$ cat config.mk
export PLATFORM = asap7
export DESIGN_NAME = bit_logic_unit
export DESIGN_NICKNAME = d
export VERILOG_FILES = /design/src/rtl/bit_logic_unit.sv
export SDC_FILE = /design/constraint.sdc
export NUM_CORES = 1
export LEC_CHECK = 0
export BUFFER_PORTS_ARGS = -buffer_cell BUFx2_ASAP7_75t_R
export CORE_ASPECT_RATIO = 1.5
export CORE_MARGIN = 2
export CORE_UTILIZATION = 50
export CORNER = BC
export CTS_CLUSTER_DIAMETER = 8
export DETAILED_ROUTE_END_ITERATION = 8
export PLACE_DENSITY = 0.83
export SLEW_MARGIN = 20
export SYNTH_ARGS = -nofsm -noshare
export SYNTH_HDL_FRONTEND = slang
export SYNTH_SLANG_ARGS = --single-unit
$ cat constraint.sdc
# times in ps, capacitances in fF
create_clock -name clock -period 300 [get_ports clock]
set_input_delay 30 -clock clock [delete_from_list [all_inputs] [get_ports clock]]
set_output_delay 30 -clock clock [all_outputs]
set_load 5 [all_outputs]
$ cat src/rtl/bit_logic_unit.sv
// bit_logic_unit: multi-cycle bitwise AND/OR/XOR/NOT, SLICE bits per clock.
// Ports:
//   clock   - rising-edge clock
//   clear_n - asynchronous active-low reset
//   start   - request, sampled while idle
//   op      - 00 AND, 01 OR, 10 XOR, 11 NOT in1
//   in1/in2 - operands, latched on acceptance
//   busy    - operation in progress
//   done    - one-cycle pulse when out is updated
//   out     - {N, Z, C=0, V=0, result}
module bit_logic_unit #(
    parameter int WIDTH = 32,
    parameter int SLICE = 8
) (
    input  logic             clock,
    input  logic             clear_n,
    input  logic             start,
    input  logic [1:0]       op,
    input  logic [WIDTH-1:0] in1,
    input  logic [WIDTH-1:0] in2,
    output logic             busy,
    output logic             done,
    output logic [WIDTH+3:0] out
);
    localparam int N  = WIDTH / SLICE;
    localparam int CW = N > 1 ? $clog2(N) : 1;

    typedef enum logic {IDLE, RUN} state_t;

    state_t           state;
    logic [WIDTH-1:0] a, b, res, full, mask, next_res;
    logic [1:0]       opr;
    logic [CW-1:0]    k;
    logic             last;

    // Whole-word result is formed combinationally; only slice k is committed each cycle.
    always_comb begin
        full     = opr == 2'b00 ? a & b : opr == 2'b01 ? a | b : opr == 2'b10 ? a ^ b : ~a;
        mask     = WIDTH'({SLICE{1'b1}}) << (int'(k) * SLICE);
        next_res = (res & ~mask) | (full & mask);
        last     = k == CW'(N - 1);
    end

    always_ff @(posedge clock or negedge clear_n) begin
        if (!clear_n) begin
            state <= IDLE;
            a     <= '0;
            b     <= '0;
            opr   <= '0;
            k     <= '0;
            res   <= '0;
            busy  <= 1'b0;
            done  <= 1'b0;
            out   <= '0;
        end else begin
            done <= 1'b0;
            if (state == IDLE) begin
                if (start) begin
                    a     <= in1;
                    b     <= in2;
                    opr   <= op;
                    k     <= '0;
                    res   <= '0;
                    busy  <= 1'b1;
                    state <= RUN;
                end
            end else begin
                res <= next_res;
                k   <= last ? '0 : k + 1'b1;
                if (last) begin
                    out   <= {next_res[WIDTH-1], ~|next_res, 2'b00, next_res};
                    busy  <= 1'b0;
                    done  <= 1'b1;
                    state <= IDLE;
                end
            end
        end
    end
endmodule
$ cat asap7_excerpts/config.mk
# From asap7/config.mk (excerpt)
# A value set with ?= is a default, which the design's own settings replace.
export DONT_USE_CELLS          = *x1p*_ASAP7* *xp*_ASAP7*
export DONT_USE_CELLS          += SDF* ICG*
export MIN_ROUTING_LAYER       ?= M2
export MIN_CLK_ROUTING_LAYER   ?= M4
export MAX_ROUTING_LAYER       ?= M7
$ cat asap7_excerpts/tech.lef
# From asap7/lef/asap7_tech_1x_201209.lef (excerpt)
LAYER M1
  TYPE ROUTING ;
  DIRECTION VERTICAL ;
  PITCH 0.036 ;
  WIDTH 0.018 ;
END M1
LAYER M2
  TYPE ROUTING ;
  DIRECTION HORIZONTAL ;
  WIDTH 0.018 ;
  PITCH 0.045 0.036 ;
END M2
LAYER M3
  TYPE ROUTING ;
  DIRECTION VERTICAL ;
  PITCH 0.036 ;
  WIDTH 0.018 ;
END M3
LAYER M4
  TYPE ROUTING ;
  DIRECTION HORIZONTAL ;
  PITCH 0.048 ;
  WIDTH 0.024 ;
END M4
LAYER M5
  TYPE ROUTING ;
  DIRECTION VERTICAL ;
  PITCH 0.048 ;
  WIDTH 0.024 ;
END M5
LAYER M6
  TYPE ROUTING ;
  DIRECTION HORIZONTAL ;
  PITCH 0.064 ;
  WIDTH 0.032 ;
END M6
LAYER M7
  TYPE ROUTING ;
  DIRECTION VERTICAL ;
  PITCH 0.064 ;
  WIDTH 0.032 ;
  TYPE ROUTING ;
  DIRECTION VERTICAL ;
END M7
# From asap7/lef/asap7sc7p5t_28_R_1x_220121a.lef (excerpt)
SITE asap7sc7p5t
  CLASS CORE ;
  SIZE 0.054 BY 0.270 ;
END asap7sc7p5t
$ cat asap7_excerpts/setRC.tcl
# From asap7/setRC.tcl (excerpt)
# kohm/um and fF/um, for estimates until the routed wires are extracted.
set_layer_rc -layer M2 -resistance 4.62311E-02 -capacitance 1.84542E-01
set_layer_rc -layer M3 -resistance 3.63251E-02 -capacitance 1.53955E-01
set_layer_rc -layer M4 -resistance 2.03083E-02 -capacitance 1.89434E-01
set_layer_rc -layer M5 -resistance 1.93005E-02 -capacitance 1.71593E-01
set_layer_rc -layer M6 -resistance 1.18619E-02 -capacitance 1.76146E-01
set_layer_rc -layer M7 -resistance 1.25311E-02 -capacitance 1.47030E-01
set_wire_rc -signal -resistance 3.23151E-02 -capacitance 1.73323E-01
set_wire_rc -clock -resistance 5.13971E-02 -capacitance 1.44549E-01
$ cat asap7_excerpts/cells.lib
/* Parts of the Liberty data used for synthesis and timing (excerpt, values as in the source). It
   holds, for a selection of cell families, the type with the most instances after synthesis (run
   1). It also covers part of the worst setup path after layout (run 1). Some of that path's arcs
   have their delay table, with only the index points near the path's slews and loads. Where several
   tables fit an arc's edges, the slowest sets its delay; tables that set no delay on this path are
   left out. All files have the units and conditions of the first. Everything else is left out. */
/* asap7/lib/NLDM/asap7sc7p5t_AO_RVT_FF_nldm_211120.lib.gz */
library (asap7sc7p5t_AO_RVT_FF_nldm_211120) {
  delay_model : table_lookup;
  capacitive_load_unit (1,ff);
  leakage_power_unit : "1pW";
  time_unit : "1ps";
  voltage_unit : "1V";
  nom_temperature : 0;
  nom_voltage : 0.77;
  operating_conditions (PVT_0P77V_0C) {
    process : 1;
    temperature : 0;
    voltage : 0.77;
  }
  lu_table_template (delay_template_7x7_x1) {
    variable_1 : input_net_transition;
    variable_2 : total_output_net_capacitance;
  }
  cell (AO21x1_ASAP7_75t_R) {
    area : 0.08748;
    leakage_power () {
      value : 82.0151;
    }
    pin (Y) {
      direction : output;
      function : "(A1 * A2) + (B)";
    }
    pin (A1) {
      direction : input;
      capacitance : 0.620008;
    }
    pin (A2) {
      direction : input;
      capacitance : 0.634173;
    }
    pin (B) {
      direction : input;
      capacitance : 0.634463;
    }
  }
  cell (AOI221x1_ASAP7_75t_R) {
    area : 0.20412;
    pin (Y) {
      direction : output;
      function : "(!A1 * !B1 * !C) + (!A1 * !B2 * !C) + (!A2 * !B1 * !C) + (!A2 * !B2 * !C)";
      timing () {
        related_pin : "B1";
        timing_sense : negative_unate;
        timing_type : combinational;
        when : "(A1 * !A2 * B2 * !C)";
        cell_fall (delay_template_7x7_x1) {
          index_1 ("10, 20");
          index_2 ("1.44, 2.88");
          values ( \
            "14.72, 20.6556", \
            "17.6587, 23.5564" \
          );
        }
      }
    }
    pin (A1) {
      direction : input;
      capacitance : 0.975663;
    }
    pin (A2) {
      direction : input;
      capacitance : 0.929709;
    }
    pin (B1) {
      direction : input;
      capacitance : 0.978058;
    }
    pin (B2) {
      direction : input;
      capacitance : 0.937198;
    }
    pin (C) {
      direction : input;
      capacitance : 0.953341;
    }
  }
}
/* asap7/lib/NLDM/asap7sc7p5t_INVBUF_RVT_FF_nldm_220122.lib.gz */
library (asap7sc7p5t_INVBUF_RVT_FF_nldm_211120) {
  lu_table_template (delay_template_7x7_x1) {
    variable_1 : input_net_transition;
    variable_2 : total_output_net_capacitance;
  }
  cell (BUFx3_ASAP7_75t_R) {
    area : 0.08748;
    pin (Y) {
      direction : output;
      function : "A";
      timing () {
        related_pin : "A";
        timing_sense : positive_unate;
        timing_type : combinational;
        cell_rise (delay_template_7x7_x1) {
          index_1 ("10, 20, 40");
          index_2 ("23.04, 46.08");
          values ( \
            "33.2555, 53.6453", \
            "35.9459, 56.3511", \
            "39.6587, 60.0748" \
          );
        }
      }
    }
    pin (A) {
      direction : input;
      capacitance : 0.693513;
    }
  }
  cell (INVx1_ASAP7_75t_R) {
    area : 0.04374;
    leakage_power () {
      value : 32.6162;
    }
    pin (Y) {
      direction : output;
      function : "!A";
    }
    pin (A) {
      direction : input;
      capacitance : 0.683716;
    }
  }
}
/* asap7/lib/NLDM/asap7sc7p5t_SIMPLE_RVT_FF_nldm_211120.lib.gz */
library (asap7sc7p5t_SIMPLE_RVT_FF_nldm_250407) {
  lu_table_template (delay_template_7x7) {
    variable_1 : input_net_transition;
    variable_2 : total_output_net_capacitance;
  }
  cell (AND5x2_ASAP7_75t_R) {
    area : 0.2916;
    pin (Y) {
      direction : output;
      function : "(A * B * C * D * E)";
      timing () {
        related_pin : "E";
        timing_sense : positive_unate;
        timing_type : combinational;
        cell_rise (delay_template_7x7) {
          index_1 ("5, 10, 20");
          index_2 ("5.76, 11.52");
          values ( \
            "35.9003, 44.987", \
            "36.7176, 45.8078", \
            "37.9501, 47.04" \
          );
        }
      }
    }
    pin (A) {
      direction : input;
      capacitance : 1.08663;
    }
    pin (B) {
      direction : input;
      capacitance : 1.0386;
    }
    pin (C) {
      direction : input;
      capacitance : 1.07039;
    }
    pin (D) {
      direction : input;
      capacitance : 1.03709;
    }
    pin (E) {
      direction : input;
      capacitance : 1.02537;
    }
  }
  cell (MAJx2_ASAP7_75t_R) {
    area : 0.13122;
    pin (Y) {
      direction : output;
      function : "(A * B) + (A * C) + (B * C)";
      timing () {
        related_pin : "A";
        timing_sense : positive_unate;
        timing_type : combinational;
        when : "(!B * C)";
        cell_rise (delay_template_7x7) {
          index_1 ("40, 80, 160");
          index_2 ("1.44, 2.88");
          values ( \
            "25.2244, 27.8291", \
            "30.6566, 33.3296", \
            "37.5234, 40.393" \
          );
        }
      }
    }
    pin (A) {
      direction : input;
      capacitance : 0.660089;
    }
    pin (B) {
      direction : input;
      capacitance : 1.2507;
    }
    pin (C) {
      direction : input;
      capacitance : 1.07706;
    }
  }
  cell (NOR2x1_ASAP7_75t_R) {
    area : 0.08748;
    cell_leakage_power : 45.8729;
    leakage_power () {
      value : 45.8729;
    }
    pin (Y) {
      direction : output;
      function : "(!A * !B)";
    }
    pin (A) {
      direction : input;
      capacitance : 1.08944;
    }
    pin (B) {
      direction : input;
      capacitance : 1.10419;
    }
  }
}
/* asap7/lib/NLDM/asap7sc7p5t_SEQ_RVT_FF_nldm_220123.lib */
library (asap7sc7p5t_SEQ_RVT_FF_nldm_220123) {
  lu_table_template (delay_template_7x7) {
    variable_1 : input_net_transition;
    variable_2 : total_output_net_capacitance;
  }
  cell (DFFASRHQNx1_ASAP7_75t_R) {
    area : 0.37908;
    leakage_power () {
      value : 190.671;
    }
    pin (QN) {
      direction : output;
      function : "IQN";
      timing () {
        related_pin : "CLK";
        timing_sense : non_unate;
        timing_type : rising_edge;
        cell_rise (delay_template_7x7) {
          index_1 ("5, 10, 20");
          index_2 ("2.88, 5.76");
          values ( \
            "46.3054, 55.9834", \
            "47.8334, 57.5094", \
            "50.5411, 60.2201" \
          );
        }
      }
    }
    pin (CLK) {
      direction : input;
      capacitance : 0.503152;
    }
    pin (D) {
      direction : input;
      capacitance : 0.623429;
    }
    pin (RESETN) {
      direction : input;
      capacitance : 0.802909;
    }
    pin (SETN) {
      direction : input;
      capacitance : 1.16446;
    }
    ff (IQN,IQNN) {
      clear : "!SETN";
      clocked_on : "CLK";
      next_state : "!D";
      preset : "!RESETN";
    }
  }
}
== Use of the excerpt's cells after synthesis (run 1) ==
{| class="wikitable"
|+ Cells by type
! cell !! count !! area of all instances (um^2)
|-
| DFFASRHQNx1 || 134 || 50.797
|-
| AO21x1 || 104 || 9.098
|-
| NOR2x1 || 79 || 6.911
|-
| INVx1 || 41 || 1.793
|-
| MAJx2 || 28 || 3.674
|-
| BUFx3 || 10 || 0.875
|-
| AOI221x1 || 7 || 1.429
|-
| AND5x2 || 1 || 0.292
|-
| other types (27) || 318 || 34.132
|-
| total || 722 || 109.000
|}

== Slew, load and delay along the final worst setup path (run 1) ==
Loads are pin plus wire capacitance. Wire resistance can move a delay away from a plain table lookup.

* Kind: register to register
* Launch clock arrival: 62.4 ps

{| class="wikitable"
|+ Arcs
! cell !! timing arc !! transitions !! wire delay to the input (ps) !! input slew (ps) !! fanout !! load capacitance (fF) !! cell delay (ps)
|-
| DFFASRHQNx1 || CLK to QN || rise to rise || 0.0 || 12.5 || 4 || 3.36 || 50.0
|-
| BUFx3 || A to Y || rise to rise || 0.1 || 30.6 || 39 || 34.10 || 41.3
|-
| MAJx2 || A to Y || rise to rise || 14.4 || 88.9 || 1 || 1.11 || 30.8
|-
| AOI221x1 || B1 to Y || rise to fall || 0.1 || 10.1 || 2 || 1.87 || 16.5
|-
| NOR2x1 || B to Y || fall to rise || 0.1 || 34.3 || 3 || 2.82 || 19.3
|-
| OA211x2 || A2 to Y || rise to rise || 0.2 || 25.8 || 1 || 1.05 || 23.4
|-
| AND5x2 || E to Y || rise to rise || 0.0 || 8.9 || 1 || 1.27 || 29.4
|-
| AO31x2 || A1 to Y || rise to rise || 0.1 || 11.6 || 1 || 0.82 || 16.0
|}

* Data arrival time: 304.4 ps
* Data required time: 347.2 ps
* Setup slack: 42.8 ps

==> impl_metrics.csv, run 1 <==
group,metric,value,unit
logic_synthesis,ys.flop_type,"DFFASRHQNx1",
route,firstDrtPassIters,4,
hold_path,min_path_cells,4,
logic_synthesis,synth_area_leaders,"DFFASRHQNx1, AO21x1, NOR2x1",
worst_setup_path,reg2regPathDepth,7,
cells_and_area,fillCellCount,1018,
logic_synthesis,avgSynthCellArea,0.151,sq um
route,vias_per_cell,6.72,
place,place_inst,1054,
clocking,clockBufferDepth,2,
place,globalplace.congestion,0.571,
worst_setup_path,arrival,304,ps
clocking,clk_latency,63,ps
logic_synthesis,synth_cell_types,35,
clocking,cts_root_buf,"BUFx4",
logic_synthesis,netlist_area,109,sq um
cells_and_area,n_antenna_cell,0,
sta,setup_viol,0,
clocking,hold_buffers,135,
cells_and_area,fin_cells,1221,
worst_setup_path,worstSetupPathType,"reg -> reg",
clocking,cts_tree,"done",
floorplanning,die_x,16.1,microns
worst_setup_path,critPathLaunchType,"flip-flop",
sta,fin_crit,257,ps
route,routed-via-count,8201,
logic_synthesis,yosys_warnings,1,
logic_synthesis,async_reset_ff_share,100,%
job,maxCapViolations,0,
global_route,track_usage,8.27,%
route,post_drt_wl_per_cell,1.98,microns
cells_and_area,final_nets,1145,
worst_setup_path,critPathLaunch,"opr[1]$_DFFE_PN0P_",
outcome,status,"finished clean",
floorplanning,die-area,355,sq um
global_route,grt_max_degree,45,
floorplanning,rows,66,
floorplanning,fp.dieH,22.1,microns
worst_setup_path,critPathMaxFanout,39,
pwr,p_per_area,33200,mW/mm^2
logic_synthesis,yosys.area.top_type,"DFFASRHQNx1",
floorplanning,start_util,51.0,%
worst_setup_path,critPathCaptureType,"flip-flop",
logic_synthesis,synth_top_area_share,46.6,%
cells_and_area,final_cell_mix,"BUFx2, DFFASRHQNx1, TIEHIx1",
place,place_hpwl,1690,microns
logic_synthesis,ys_seq_area_share,46.6,%
global_route,grt_pass1_vias,7304,
route,drt_iter0_markers,200,
route,wirelength,2420,microns
clocking,cts.htree.levels,4,
hold_path,hp-start,"in2[30]",
clocking,post_cts_resized,0,
route,ant_nets,0,
cells_and_area,layout_commonest_cell,"BUFx2",
logic_synthesis,syn_inst,722,
sta,drv_slew,0,
pwr,peakVddDrop,11900,uV
clocking,path_clk_slew,13,ps
place,portBuffers,104,
logic_synthesis,ys_ff_latch,134,
clocking,cts_setup_buffers,0,
sta,min_period_over_period,85.7,%
sta,setup_tns,0,ps
sta,hold_violations,0,
floorplanning,io_pins,107,
sta,maxSlewHeadroom,66.8,%
floorplanning,core,214,sq um
clocking,cts_buffers,17,
global_route,grt-ovfl-total,0,
hold_path,hold_path.class,"in -> reg",
global_route,grt_pass1_wl,3830,microns
sta,worst_pin_slew,106,ps
pwr,total_leakage_power,64.3,nW
sta,skew,3.81,ps
clocking,cts_num_sinks,134,
cells_and_area,area_delta_synth_final,26.8,%
sta,rsz0062_at_grt,"false",
sta,fmax,3890,MHz
cells_and_area,drive_gt1_share,38.4,%
route,route.detailed.drc,0,
worst_setup_path,crit_required,347,ps
worst_setup_path,r2r_start,"opr[1]$_DFFE_PN0P_",
worst paths after layout:
check,to,slack (ps)
max,out[34]$_DFFE_PN0P_,43
min,b[30]$_DFFE_PN0P_,3
max reg2reg,out[34]$_DFFE_PN0P_,43
min reg2reg,out[31]$_DFFE_PN0P_,41
max in group asynchronous,res[2]$_DFFE_PN0P_,248
min in group asynchronous,out[28]$_DFFE_PN0P_,4
cell usage after synthesis (7+ instances only):
| master | n |
|---|---|
| AND2x2 | 31 |
| AO21x1 | 104 |
| MAJx2 | 28 |
| DFFASRHQNx1 | 134 |
| INVx1 | 41 |
| BUFx2 | 39 |
| OAI21x1 | 35 |
| AOI211x1 | 28 |
| BUFx3 | 10 |
| OA21x2 | 40 |
| OA22x2 | 7 |
| OR3x1 | 27 |
| AO221x1 | 9 |
| NOR2x1 | 79 |
| NAND2x1 | 37 |
| AOI221x1 | 7 |
| OA211x2 | 11 |
| AND3x1 | 13 |
cell type report:
class	count	area [sq um]	share of cell area, %
Clock inverter	13	1.40	1.01
Tie cell	136	5.95	4.30
Inverter	43	1.91	1.38
Multi-Input combinational cell	485	51.2	37.1
Tap cell	132	3.85	2.79
Timing Repair Buffer	259	19.5	14.1
Clock buffer	19	3.62	2.62
Sequential cell	134	50.8	36.8
critical path, stage by stage, from the launching register on:
cell and delay, ps:
DFFASRHQNx1 50, BUFx3 41, MAJx2 31, AOI221x1 16
NOR2x1 19, OA211x2 23, AND5x2 29, AO31x2 16
logic make-up (layout without fill, tap and decap cells):
| logic type | Yosys count | count (layout) | synth area share (%) |
|---|---|---|---|
| compound gates | 254 | 254 | 26.8 |
| fa+ha+maj | 28 | 28 | 3.37 |
| buf+inv | 101 | 334 | 6.39 |
| flops | 134 | 134 | 46.6 |
| other cells | 2 | 136 | 0.0803 |
| simple gates | 203 | 203 | 16.7 |
registers in the layout, summed over array words and instances, names as in the netlist:
name and cells:
k 2, state 1, opr 2, done 1, out 33, b 32
res 30, a 32, busy 1
per-stage QoR:
step	power (mW)	area (sq um)	hold slack [ps]	util, %	worst slack [ps]
after floorplan	3.60	115	13.1	-	80.4
after global placement	3.84	123	39.6	57.7	55.8
after detailed placement	3.87	123	40.1	57.7	53.0
after CTS	4.57	138	0.739	64.7	48.9
after global routing	4.73	138	0.494	64.7	37.2
final	4.58	138	2.90	64.7	42.8
metal layers:
| layer | wire length [microns] | vias to the layer above | GRT usage, % |
|---|---|---|---|
| M7 | 0 | - | 0 |
| M6 | 0 | 0 | 0 |
| M5 | 80 | 0 | 2.52 |
| M4 | 220 | 63 | 2.64 |
| M3 | 1260 | 493 | 17.3 |
| M2 | 864 | 4558 | 17.8 |
| M1 | - | 3087 | - |
power by group:
part | switching [mW] | total (mW) | internal (mW)
logic | 1.18 | 2.33 | 1.15
registers | 0.417 | 1.59 | 1.17
clock network | 0.307 | 0.669 | 0.362
(Power assumes the default switching activity.)
==> run 2, diff against run 1 <==
--- a/config.mk
+++ b/config.mk
@@ -7,7 +7,7 @@
 export LEC_CHECK = 0
 export BUFFER_PORTS_ARGS = -buffer_cell BUFx2_ASAP7_75t_R
 export CORE_ASPECT_RATIO = 1.5
-export CORE_MARGIN = 2
+export CORE_MARGIN = 1
 export CORE_UTILIZATION = 50
 export CORNER = BC
 export CTS_CLUSTER_DIAMETER = 8
==> constraint.sdc (replaced) <==
# times in ps, capacitances in fF
create_clock -name clock -period 291 [get_ports clock]
set_input_delay 29.1 -clock clock [delete_from_list [all_inputs] [get_ports clock]]
set_output_delay 29.1 -clock clock [all_outputs]
set_load 5 [all_outputs]
==> run 2 against run 1 <==
Net effect:
- highest routed layer unchanged
- global-route usage rose by 2.1 points
- register-to-register slack got worse by 11 ps
- cell count rose by 2.0%
- clock power rose by 8.1%
- clock skew rose by 1.1 ps
==> impl_metrics.csv, run 2 (synthesized netlist as in run 1, its figures left out) <==
group,metric,value,unit
outcome,status,"finished clean",
cells_and_area,reg.largest.list,"out: 33 flops, a: 32 flops, b: 32 flops",
route,route.detailed.drc,0,
clocking,cts.htree.levels,4,
route,firstDrtPassIters,4,
route,routed-via-count,8343,
hold_path,hold_path.class,"in -> reg",
sta,hold_violations,0,
clocking,clk_latency,64,ps
route,vias_per_cell,6.70,
cells_and_area,largest-register,"out",
floorplanning,die-area,282,sq um
cells_and_area,final_nets,1170,
place,globalplace.congestion,0.570,
floorplanning,core,214,sq um
sta,rsz0062_at_grt,"false",
global_route,grt_max_degree,60,
global_route,grt_pass1_vias,7869,
clocking,post_cts_resized,0,
route,wirelength,2370,microns
place,portBuffers,104,
cells_and_area,layout_commonest_cell,"BUFx2",
clocking,cts_root_buf,"BUFx4",
route,wl_m4,216,microns
place,place_hpwl,1540,microns
sta,min_period_over_period,89.1,%
cells_and_area,area_delta_synth_final,28.7,%
route,ant_nets,0,
worst_setup_path,crit_required,339,ps
place,place_area,124,sq um
floorplanning,start_util,51.0,%
sta,worst_pin_slew,144,ps
pwr,p_per_area,34600,mW/mm^2
global_route,grt-ovfl-total,0,
cells_and_area,final_cell_mix,"BUFx2, DFFASRHQNx1, TIEHIx1",
cells_and_area,largest_register_ffs,33,
route,drt_iter0_markers,197,
route,wl_m2,779,microns
route,post_drt_wl_per_cell,1.90,microns
cells_and_area,fin_util,65.6,%
floorplanning,die_x,14.1,microns
clocking,cts_buffers,17,
worst_setup_path,worstSetupPathType,"reg -> reg",
sta,setup_viol,0,
sta,skew,4.89,ps
cells_and_area,n_antenna_cell,0,
cells_and_area,drive_gt1_share,39.8,%
job,maxCapViolations,0,
floorplanning,rows,66,
worst_setup_path,critPathCaptureType,"flip-flop",
cells_and_area,fin_area,140,sq um
pwr,peakVddDrop,8940,uV
sta,fmax,3850,MHz
global_route,track_usage,10.4,%
worst_setup_path,arrival,307,ps
global_route,grt_pass1_wl,3800,microns
sta,drv_slew,0,
clocking,cts_tree,"done",
worst_setup_path,critPathLaunchType,"flip-flop",
pwr,total_leakage_power,65.9,nW
clocking,clockBufferDepth,2,
sta,maxSlewHeadroom,54.9,%
clocking,path_clk_slew,14,ps
sta,setup_tns,0,ps
sta,fin_crit,259,ps
worst_setup_path,critPathMaxFanout,39,
floorplanning,io_pins,107,
floorplanning,fp.dieH,20.1,microns
route,route.m3.wl,1280,microns
clocking,cts_num_sinks,134,
==> run 2: per-stage QoR <==
step	total power [mW]	worst slack (ps)	hold slack, ps	instances
6_report	4.85	31.6	1.38	1246
5_1_grt	4.99	26.7	0.361	1246
4_1_cts	4.82	37.0	0.101	1245
3_5_place_dp	4.00	43.7	39.4	1056
3_3_place_gp	3.96	47.4	39.4	1056
2_1_floorplan	3.71	71.4	12.2	856
==> run 2: final timing paths <==
kind                            cells after the start                   to                start  slack, ps
worst max-delay path                                7  out[34]$_DFFE_PN0P_   opr[1]$_DFFE_PN0P_         32
worst min-delay path                                4    b[25]$_DFFE_PN0P_              in2[25]          1
worst max register to register                      7  out[34]$_DFFE_PN0P_   opr[1]$_DFFE_PN0P_         32
worst min register to register                      1  out[31]$_DFFE_PN0P_  out[31]$_DFFE_PN0P_         41
max in group asynchronous                           4   out[8]$_DFFE_PN0P_              clear_n        241
min in group asynchronous                           4     a[8]$_DFFE_PN0P_              clear_n          7
==> run 2: area by class of cell <==
cell class / instances / area, sq um
Clock buffer: 20 / 3.95
Sequential cell: 134 / 50.8
Inverter: 43 / 1.91
Tie cell: 136 / 5.95
Multi-Input combinational cell: 485 / 51.2
Timing Repair Buffer: 284 / 21.4
Clock inverter: 12 / 1.12
Tap cell: 132 / 3.85
Fill cell: 938 / 73.4
==> run 2: timing repair <==
| item | CTS | global route |
|---|---|---|
| endpoints found under the hold margin | 96 | 1 |
| hold buffers | 157 | 1 |
| setup buffers | 0 | 0 |
==> run 2: critical path, cell delays in order (launching register included) <==
cell	delay (ps)
DFFASRHQNx1	51
BUFx3	43
MAJx2	31
AOI221x1	17
NOR2x1	20
OA211x2	24
AND5x2	30
AO31x2	16
==> run 2: report_power, final <==
| part | internal [mW] | total, mW | switching [mW] |
|---|---|---|---|
| clock | 0.406 | 0.723 | 0.317 |
| sequential | 1.21 | 1.64 | 0.435 |
| combinational | 1.25 | 2.48 | 1.24 |
==> run 2: layer usage <==
layer  part of all wire [%]  global-route usage (%)
M2                       33                    22.3
M3                       54                    22.3
M4                      9.1                    2.72
M5                      3.8                    3.64
M6                        0                       0
M7                        0                       0
